[src/rtl/isa_mem_target.sv]
// ISA memory-window responder: turns MEMR/MEMW hits into single-beat req/ack backend requests.
// Define ISA_TGT_TIMEOUT_EN to abort a request when the backend ack takes longer than MAX_WAIT.
module isa_mem_target #(
    parameter logic [23:0] BASE_ADDR = 24'h0D0000,
    parameter int unsigned WIN_BITS  = 12,
    parameter int unsigned MAX_WAIT  = 64
) (
    input  logic                clk,
    input  logic                rst,
    input  logic [23:0]         isa_addr,
    input  logic                bale,
    input  logic                mem_r,
    input  logic                mem_w,
    input  logic [7:0]          isa_data_i,
    output logic [7:0]          isa_data_o,
    output logic                isa_data_oe,
    output logic                io_chrdy,
    output logic                bk_req,
    output logic                bk_we,
    output logic [WIN_BITS-1:0] bk_addr,
    output logic [7:0]          bk_wdata,
    input  logic [7:0]          bk_rdata,
    input  logic                bk_ack,
    output logic                err_timeout
);

    typedef enum logic [1:0] {StIdle, StReq, StDone} state_e;

    state_e state_q, state_d;

    logic mem_r_s1_q, mem_r_s2_q, mem_r_prev_q;
    logic mem_w_s1_q, mem_w_s2_q, mem_w_prev_q;

    logic [23:0] addr_q;

    logic [7:0]          data_o_q, data_o_d;
    logic                data_oe_q, data_oe_d;
    logic                chrdy_q, chrdy_d;
    logic                req_q, req_d;
    logic                we_q, we_d;
    logic [WIN_BITS-1:0] bk_addr_q, bk_addr_d;
    logic [7:0]          wdata_q, wdata_d;
    logic                err_q, err_d;

    logic hit;
    logic trig_rd, trig_wr;
    logic strobes_idle;

`ifdef ISA_TGT_TIMEOUT_EN
    localparam int unsigned CntW = (MAX_WAIT > 1) ? $clog2(MAX_WAIT) : 1;

    logic [CntW-1:0] wait_cnt_q, wait_cnt_d;
    logic            wait_expired;

    assign wait_expired = (wait_cnt_q == CntW'(MAX_WAIT - 1));
`else
    logic [31:0] unused_max_wait;
    assign unused_max_wait = MAX_WAIT;
`endif

    // Strobes are asynchronous to clk; synchronizers idle high so reset never fakes an edge.
    always_ff @(posedge clk) begin
        if (rst) begin
            mem_r_s1_q   <= 1'b1;
            mem_r_s2_q   <= 1'b1;
            mem_r_prev_q <= 1'b1;
            mem_w_s1_q   <= 1'b1;
            mem_w_s2_q   <= 1'b1;
            mem_w_prev_q <= 1'b1;
        end else begin
            mem_r_s1_q   <= mem_r;
            mem_r_s2_q   <= mem_r_s1_q;
            mem_r_prev_q <= mem_r_s2_q;
            mem_w_s1_q   <= mem_w;
            mem_w_s2_q   <= mem_w_s1_q;
            mem_w_prev_q <= mem_w_s2_q;
        end
    end

    always_ff @(posedge clk) begin
        if (rst) begin
            addr_q <= '0;
        end else if (bale) begin
            addr_q <= isa_addr;
        end
    end

    assign hit          = (addr_q[23:WIN_BITS] == BASE_ADDR[23:WIN_BITS]);
    // A falling edge counts only while the other strobe is still high.
    assign trig_rd      = mem_r_prev_q & ~mem_r_s2_q & mem_w_s2_q;
    assign trig_wr      = mem_w_prev_q & ~mem_w_s2_q & mem_r_s2_q;
    assign strobes_idle = mem_r_s2_q & mem_w_s2_q;

    always_ff @(posedge clk) begin
        if (rst) begin
            state_q <= StIdle;
        end else begin
            state_q <= state_d;
        end
    end

    always_comb begin
        state_d   = state_q;
        data_o_d  = data_o_q;
        data_oe_d = data_oe_q;
        chrdy_d   = chrdy_q;
        req_d     = req_q;
        we_d      = we_q;
        bk_addr_d = bk_addr_q;
        wdata_d   = wdata_q;
        err_d     = 1'b0;
`ifdef ISA_TGT_TIMEOUT_EN
        wait_cnt_d = wait_cnt_q;
`endif
        case (state_q)
            StIdle: begin
                if (hit && (trig_rd || trig_wr)) begin
                    bk_addr_d = addr_q[WIN_BITS-1:0];
                    we_d      = trig_wr;
                    if (trig_wr) begin
                        wdata_d = isa_data_i;
                    end
                    if (trig_rd) begin
                        data_oe_d = 1'b1;
                    end
                    req_d   = 1'b1;
                    chrdy_d = 1'b0;
`ifdef ISA_TGT_TIMEOUT_EN
                    wait_cnt_d = '0;
`endif
                    state_d = StReq;
                end
            end
            StReq: begin
                if (bk_ack) begin
                    req_d   = 1'b0;
                    chrdy_d = 1'b1;
                    if (!we_q) begin
                        data_o_d = bk_rdata;
                    end
                    state_d = StDone;
                end
`ifdef ISA_TGT_TIMEOUT_EN
                else if (wait_expired) begin
                    req_d   = 1'b0;
                    chrdy_d = 1'b1;
                    err_d   = 1'b1;
                    if (!we_q) begin
                        data_o_d = 8'hFF;
                    end
                    state_d = StDone;
                end else begin
                    wait_cnt_d = wait_cnt_q + CntW'(1);
                end
`endif
            end
            StDone: begin
                // An aborted master already has both strobes high, so this exits at once.
                if (strobes_idle) begin
                    data_oe_d = 1'b0;
                    state_d   = StIdle;
                end
            end
            default: begin
                state_d = StIdle;
            end
        endcase
    end

    always_ff @(posedge clk) begin
        if (rst) begin
            data_o_q  <= 8'hFF;
            data_oe_q <= 1'b0;
            chrdy_q   <= 1'b1;
            req_q     <= 1'b0;
            we_q      <= 1'b0;
            bk_addr_q <= '0;
            wdata_q   <= 8'h00;
            err_q     <= 1'b0;
        end else begin
            data_o_q  <= data_o_d;
            data_oe_q <= data_oe_d;
            chrdy_q   <= chrdy_d;
            req_q     <= req_d;
            we_q      <= we_d;
            bk_addr_q <= bk_addr_d;
            wdata_q   <= wdata_d;
            err_q     <= err_d;
        end
    end

`ifdef ISA_TGT_TIMEOUT_EN
    always_ff @(posedge clk) begin
        if (rst) begin
            wait_cnt_q <= '0;
        end else begin
            wait_cnt_q <= wait_cnt_d;
        end
    end
`endif

    assign isa_data_o  = data_o_q;
    assign isa_data_oe = data_oe_q;
    assign io_chrdy    = chrdy_q;
    assign bk_req      = req_q;
    assign bk_we       = we_q;
    assign bk_addr     = bk_addr_q;
    assign bk_wdata    = wdata_q;
    assign err_timeout = err_q;

endmodule

[config.mk]
export PLATFORM = ihp-sg13g2
export DESIGN_NAME = isa_mem_target
export DESIGN_NICKNAME = d
export VERILOG_FILES = /design/src/rtl/isa_mem_target.sv
export SDC_FILE = /design/constraint.sdc
export NUM_CORES = 1
export LEC_CHECK = 0
export ABC_AREA = 1
export BUFFER_PORTS_ARGS = -buffer_cell sg13g2_buf_4
export CORE_ASPECT_RATIO = 1.1
export CORE_MARGIN = 30
export CORE_UTILIZATION = 40
export CTS_CLUSTER_DIAMETER = 50
export DETAILED_ROUTE_END_ITERATION = 8
export PLACE_DENSITY = 0.64
export SETUP_SLACK_MARGIN = 0.05
export SYNTH_ARGS = -nofsm -noshare
export SYNTH_HDL_FRONTEND = slang
export SYNTH_SLANG_ARGS = --single-unit
[constraint.sdc]
create_clock -name clk -period 1.2 [get_ports clk]
set_clock_uncertainty 0.05 [all_clocks]
set_input_delay 0.12 -clock clk [delete_from_list [all_inputs] [get_ports clk]]
set_output_delay 0.12 -clock clk [all_outputs]
set_load 0.03 [all_outputs]
==> results.yml, run 1 <==
status:
  status: "finished, violations left"
  violations: "fanout limit"
job:
  drv_cap: 0
timing:
  timing.fmax_ghz: 0.8797
  drv_slew: 0
  slew_headroom_pct: 92.04
  worstMarginPinSlew_ns: 0.1995
  period_minus_slack_ns: 1.137
  rsz0062_at_grt: "true"
  whs_ns: 0.01172
  final-hold-violation-count: 0
  drv_fanout: 1
  period_share_pct: 94.73
  fin_tns_setup_ns: 0
  setup_violations: 0
finish:
  drive_above_1_share_pct: 25.28
  layout.nets: 590
  area_growth_pct: 61.46
  diodes: 0
yosys:
  synthesis.area_mm2: 0.005042
  syn_inst: 312
  synth_cell_types: 16
  synth_seq_area_share_pct: 62.18
  yosys_warnings: 1
  synth.avg_cell_area_um2: 16.16
  ys_ff_latch: 64
clock_tree:
  clockBufferDepth: 2
  clockRootBuffer: "buf_4"
  clock_sinks: 64
  numCtsBuffers: 17
  tritoncts: "built"
  clk_latency_ns: 0.33
  h-tree-depth: 4
  clkTransAtPathRegs_ns: 0.03
worst_setup_path:
  cp.required_ns: 1.36
  r2r_end: "bk_wdata[2]$_SDFFE_PP0P_"
  crit_path_cell_trace: "inv_2 > nand3_1 > nand2_2 > nand2_2 > nor3_2 > inv_2 > nor2_2 > buf_8 > nor2_1 > nor2_1"
  critPathLaunchType: "flip-flop"
  path_buf_inv: 3
  cp_top_family: "simple AND/OR/NAND/NOR gates"
  r2r_slack_ns: 0.06
  r2r_cells: 10
  cp.arrival_ns: 1.30
  critPathSlowestCell: "dfrbpq_2"
  end_kind: "flip-flop"
  cpPeakStageDelay_ns: 0.19
  timing.rr.start: "mem_w_s2_q$_SDFF_PP1_"
  critPathMaxFanout: 8
  crit_type: "reg -> reg"
global_routing:
  grt_max_degree: 17
  grt_pass1_vias: 2650
  grt_pass1_wl_mm: 16.75
  grt_overflow: 0
  antenna_found_initial: 0
  grt_util_all_layers_pct: 5.101
min_path:
  hold_start: "isa_data_i[1]"
  hold_end: "bk_wdata[1]$_SDFFE_PP0P_"
  min_path_type: "in -> reg"
  hold_depth: 5
routing:
  drc: 0
  wire_per_inst_um: 20.09
  dr.pass1.iters: 4
  dr_total_vias: 2466
  drtIter0Drc: 123
  viasPerCell: 4.550
  drt_wl_total_mm: 10.89
  ant_nets: 0
pwr:
  peakVddDrop_v: 0.01049
  power_density_mw_per_mm2: 588.2
  leakagePower_nw: 334.7
die:
  initial_utilization_pct: 40.38
  die-area_mm2: 0.02969
  chipWidth_um: 167.1
  core_area_mm2: 0.01249
  die_y_um: 177.8
  tap-cell-count: 0
  num_rows: 31
  num_io_pins: 79
place:
  port_buffers: 77
  dp_hpwl_mm: 8.205
  place.gp.congestion: 0.5291
[stage by stage]
step	total power, mW	setup WS [ns]	cell area (um2)	utilization (%)	cells
finish	4.789	0.06324	8141	65.20	542
global route	4.950	-0.01616	8141	65.20	542
CTS	4.816	0.05752	7971	63.83	536
detailed placement	3.146	-0.02300	6768	54.20	465
global placement	3.143	0.02445	6768	54.20	465
floorplan	3.032	0.1471	5499	-	375
[worst max path at each step]
stage,from,endpoint,slack (ns),cells past startpoint
final,mem_w_s2_q$_SDFF_PP1_,bk_wdata[2]$_SDFFE_PP0P_,0.06,10
after CTS,mem_r_s2_q$_SDFF_PP1_,bk_wdata[0]$_SDFFE_PP0P_,0.06,10
after global routing,mem_w_s2_q$_SDFF_PP1_,bk_addr[4]$_SDFFE_PP0P_,-0.02,9
after global placement,addr_q[22]$_SDFFE_PP0P_,bk_addr[9]$_SDFFE_PP0P_,0.02,9
after floorplan,mem_w_s2_q$_SDFF_PP1_,bk_wdata[0]$_SDFFE_PP0P_,0.15,9
after detailed placement,addr_q[22]$_SDFFE_PP0P_,bk_addr[4]$_SDFFE_PP0P_,-0.02,9
[layer usage]
| metal | vias to the layer above | wire, um | global-route usage (%) |
|---|---|---|---|
| Metal5 | - | 0 | 0 |
| Metal4 | 0 | 36 | 0 |
| Metal1 | 1435 | - | - |
| Metal3 | 12 | 4519 | 7.539 |
| Metal2 | 1019 | 6333 | 13.62 |
[cells in the final DEF, fill, tap and decap left out]
cell type       n
inv_2           3
dfrbpq_1       62
nor2_2         18
nand2_1        19
buf_4          80
a21oi_1        36
tielo           1
nor3_2          8
nor2_1         30
dlygate4sd3_1  44
nand2b_1        4
o21ai_1        34
nand3_1        14
inv_1          51
tiehi          64
buf_1          38
a21oi_2         1
dfrbpq_2        2
nor3_1          8
buf_2           3
nand2_2         3
buf_8          19
[area by class of cell]
type / count / area, um2
Fill cell: 642 / 4345
Sequential cell: 64 / 3139
Timing Repair Buffer: 167 / 2239
Multi-Input combinational cell: 175 / 1600
Tie cell: 65 / 471.7
Clock buffer: 17 / 391.9
Inverter: 54 / 299.4
[registers in the layout, indices dropped and copies added, names as in the netlist]
register,count
mem_r_s1_q,1
addr_q,24
io_chrdy,1
bk_wdata,8
mem_w_s1_q,1
isa_data_oe,1
bk_we,1
bk_req,1
bk_addr,12
state_q,2
mem_w_prev_q,1
isa_data_o,8
mem_r_s2_q,1
mem_w_s2_q,1
mem_r_prev_q,1
[kinds of logic (layout without fill, tap and decap cells)]
kind of cell,Yosys count,in the layout,share of synthesized area [%]
AND/OR/NAND/NOR,104,104,16.41
AO/OA/AOI/OAI,71,71,12.77
buffers and inverters,71,238,8.348
flip-flops,64,64,62.18
other,2,65,0.2879
[cells in the mapped netlist, drive strengths merged]
cell    count  area (um2)
o21ai      34       308.4
nand3      14       127.0
dfrbpq     64        3135
buf        17       125.2
tielo       1       7.258
inv        54       295.7
tiehi       1       7.258
nand2      22       159.7
nor3       16       152.4
nand2b      4       36.29
a21oi      37       335.7
nor2       48       352.0
[report_power, final]
part           internal (mW)  switching (mW)
clock network           1.00           0.556
registers               2.89          0.0210
logic                  0.191           0.130
total                   4.08           0.707
[worst min-delay path, cell delays in order]
cell     delay [ns]
buf_4          0.06
inv_1          0.03
nand3_1        0.07
nand2_1        0.04
nor2_1         0.03
[timing repair]
item                       CTS  global route
hold buffers                44             0
pin swaps                    3            27
setup buffers               10             8
hold endpoints to repair    43             0
gates resized for setup      5            31
cloned                       0             0
setup endpoints to repair   22            27
Note: power is estimated with default switching activity, not from simulation.
==> run 2, diff against run 1 <==
- ABC_AREA: 1 -> unset
- PLACE_DENSITY: 0.64 -> unset
- PLACE_DENSITY_LB_ADDON: unset -> 0.25
==> results.yml, run 2 <==
min_path:
  hold_depth: 1
  hold_end: "mem_r_s2_q$_SDFF_PP1_"
  hold_start: "mem_r_s1_q$_SDFF_PP1_"
  min_path_type: "reg -> reg"
timing:
  final-hold-violation-count: 0
  fin_tns_setup_ns: 0
  worstMarginPinSlew_ns: 0.1879
  timing.fmax_ghz: 0.8898
  fin_ws_ns: 0.07615
  rsz0062_at_grt: "true"
  slew_headroom_pct: 92.51
  drv_slew: 0
  drv_fanout: 1
  period_minus_slack_ns: 1.124
  setup_violations: 0
  period_share_pct: 93.65
place:
  port_buffers: 77
  dp_cells: 438
  dp_hpwl_mm: 8.416
  place_ws_ns: 0.02461
  place.gp.congestion: 0.5046
status:
  violations: "fanout limit"
  status: "finished, violations left"
clock_tree:
  tritoncts: "built"
  h-tree-depth: 4
  clkTransAtPathRegs_ns: 0.03
  clock_sinks: 64
  clockBufferDepth: 2
  clk_latency_ns: 0.33
  numCtsBuffers: 17
  clockRootBuffer: "buf_4"
finish:
  largest_reg_flops: 24
  area_growth_pct: 53.93
  fin_cells: 506
  layout.nets: 554
  final_cell_mix: "78 x buf_4, 64 x tiehi, 63 x dfrbpq_1"
  largest-register: "addr_q"
  drive_above_1_share_pct: 22.33
  layout_commonest_cell: "buf_4"
  diodes: 0
die:
  initial_utilization_pct: 41.61
  die-area_mm2: 0.03082
  die_y_um: 181.1
  chipWidth_um: 170.1
  num_rows: 31
  core_area_mm2: 0.01282
  tap-cell-count: 0
  num_io_pins: 79
routing:
  wl_metal3_mm: 4.844
  drt_wl_total_mm: 11.04
  drtIter0Drc: 79
  dr.pass1.iters: 4
  wl_metal4_um: 34
  dr_total_vias: 2389
  wire_per_inst_um: 21.81
  wl_metal2_mm: 6.159
  ant_nets: 0
  drc: 0
  viasPerCell: 4.721
yosys:
  ys.flop_type: "dfrbpq_1"
  synth_most_common_cell: "dfrbpq_1"
  synth_cell_types: 25
  synthTopCellsByArea: "dfrbpq_1 59%, nor2b_1 7.5%, mux2_1 7.1%, nand2_1 4.8%, a21oi_1 4.8%"
  synthesis.area_mm2: 0.005336
  syn_inst: 285
  yosys_warnings: 1
  ys_ff_latch: 64
  synth_top_area_share_pct: 58.76
  synth_area_leader_cell: "dfrbpq_1"
  synth_seq_area_share_pct: 58.76
  synth.avg_cell_area_um2: 18.72
  ys_top_cells_by_count: "64 x dfrbpq_1, 44 x nor2b_1, 35 x nand2_1"
job:
  drv_cap: 0
worst_setup_path:
  path_buf_inv: 1
  crit_path_cell_trace: "nand2b_1 > nor4_2 > and4_2 > buf_8 > mux2_1"
  timing.rr.start: "addr_q[20]$_SDFFE_PP0P_"
  critPathMaxFanout: 8
  r2r_slack_ns: 0.08
  critPathLaunchType: "flip-flop"
  cp.required_ns: 1.36
  critPathSlowestCell: "and4_2"
  crit_type: "reg -> reg"
  cpPeakStageDelay_ns: 0.25
  r2r_end: "bk_addr[5]$_SDFFE_PP0P_"
  cp_top_family: "simple AND/OR/NAND/NOR gates"
  r2r_cells: 5
  cp.arrival_ns: 1.28
  end_kind: "flip-flop"
pwr:
  p_total_mw: 4.797
  switching_share_pct: 14.57
  seqPwrFrac_pct: 60.3
  combPwrFrac_pct: 7.1
  p_int_mw: 4.098
  peakVddDrop_v: 0.01119
  power_density_mw_per_mm2: 584.0
  power_switching_uw: 698.7
  leakagePower_nw: 356.8
  pwr-share-clk_pct: 32.5
global_routing:
  grt_overflow: 0
  grt_pass1_vias: 2739
  grt_util_all_layers_pct: 5.132
  antenna_found_initial: 0
  grt_max_degree: 17
  grt_pass1_wl_mm: 17.63
==> run 2: cell count changes after synthesis, sizes merged, moves of 3 or more <==
| cell | change |
|---|---|
| buf | +3 |
| nor2b | +44 |
| nand3b | +3 |
| or2 | +8 |
| a21oi | -9 |
| nor3 | -16 |
| nor2 | -45 |
| nand2b | +24 |
| o21ai | -24 |
| nand3 | -4 |
| nand2 | +14 |
| mux2 | +21 |
| inv | -52 |
==> run 2: per-layer routing <==
layer | share of wire (%) | global-route usage [%] | vias to the layer above
Metal1 | - | - | 1370
Metal2 | 56 | 12.67 | 1008
Metal4 | 0.31 | 0 | 0
Metal5 | 0 | 0 | -
Metal3 | 44 | 8.277 | 11
==> run 2: final cells by class <==
class	instances	area (um2)
multi-input combinational	197	1976
timing repair buffer	161	2226
fill	640	4610
sequential	64	3137
tie	65	471.7
inverter	2	10.89
clock buffer	17	391.9
==> run 2: kinds of logic (layout without fill, tap and decap cells) <==
group | Yosys count | in the layout | share of synthesized area (%)
DFF | 64 | 64 | 58.76
buffers and inverters | 22 | 180 | 3.978
other | 2 | 65 | 0.2720
AOI/OAI and AO/OA | 38 | 38 | 6.460
muxes | 21 | 21 | 7.140
and+or+nand+nor | 138 | 138 | 23.39
==> run 2: power by group through the flow <==
stage	clock, mW	combinational [mW]	sequential [mW]
6_report	1.56	0.342	2.89
5_1_grt	1.69	0.373	2.90
4_1_cts	1.61	0.334	2.89
3_5_place_dp	0	0.235	2.92
3_3_place_gp	0	0.232	2.92
2_1_floorplan	0	0.124	2.91
==> run 2: worst max path at each step <==
stage	startpoint	end	slack, ns	cells past startpoint
3_3_place_gp	addr_q[17]$_SDFFE_PP0P_	bk_addr[4]$_SDFFE_PP0P_	0.06	5
3_5_place_dp	addr_q[17]$_SDFFE_PP0P_	bk_wdata[5]$_SDFFE_PP0P_	0.02	6
2_1_floorplan	addr_q[17]$_SDFFE_PP0P_	bk_addr[2]$_SDFFE_PP0P_	0.05	6
4_1_cts	addr_q[17]$_SDFFE_PP0P_	bk_addr[5]$_SDFFE_PP0P_	0.04	5
5_1_grt	addr_q[23]$_SDFFE_PP0P_	bk_addr[5]$_SDFFE_PP0P_	0.01	5
6_report	addr_q[20]$_SDFFE_PP0P_	bk_addr[5]$_SDFFE_PP0P_	0.08	5
==> run 2: repair_timing <==
action                                  CTS  global route
pin swaps                                 1             4
resized for setup                         1             6
hold buffers                             48             0
endpoints found under the setup margin   18            23
hold endpoints to repair                 43             0
setup buffers                             1             2
==> run 2: metrics by stage <==
step	util [%]	cell area, um2	hold slack, ns
after detailed placement	54.46	6984	0.2189
after floorplan	-	5793	0.1752
after CTS	63.70	8168	0.2310
after global placement	54.46	6984	0.2211
after global routing	64.05	8214	0.2629
final	64.05	8214	0.2300
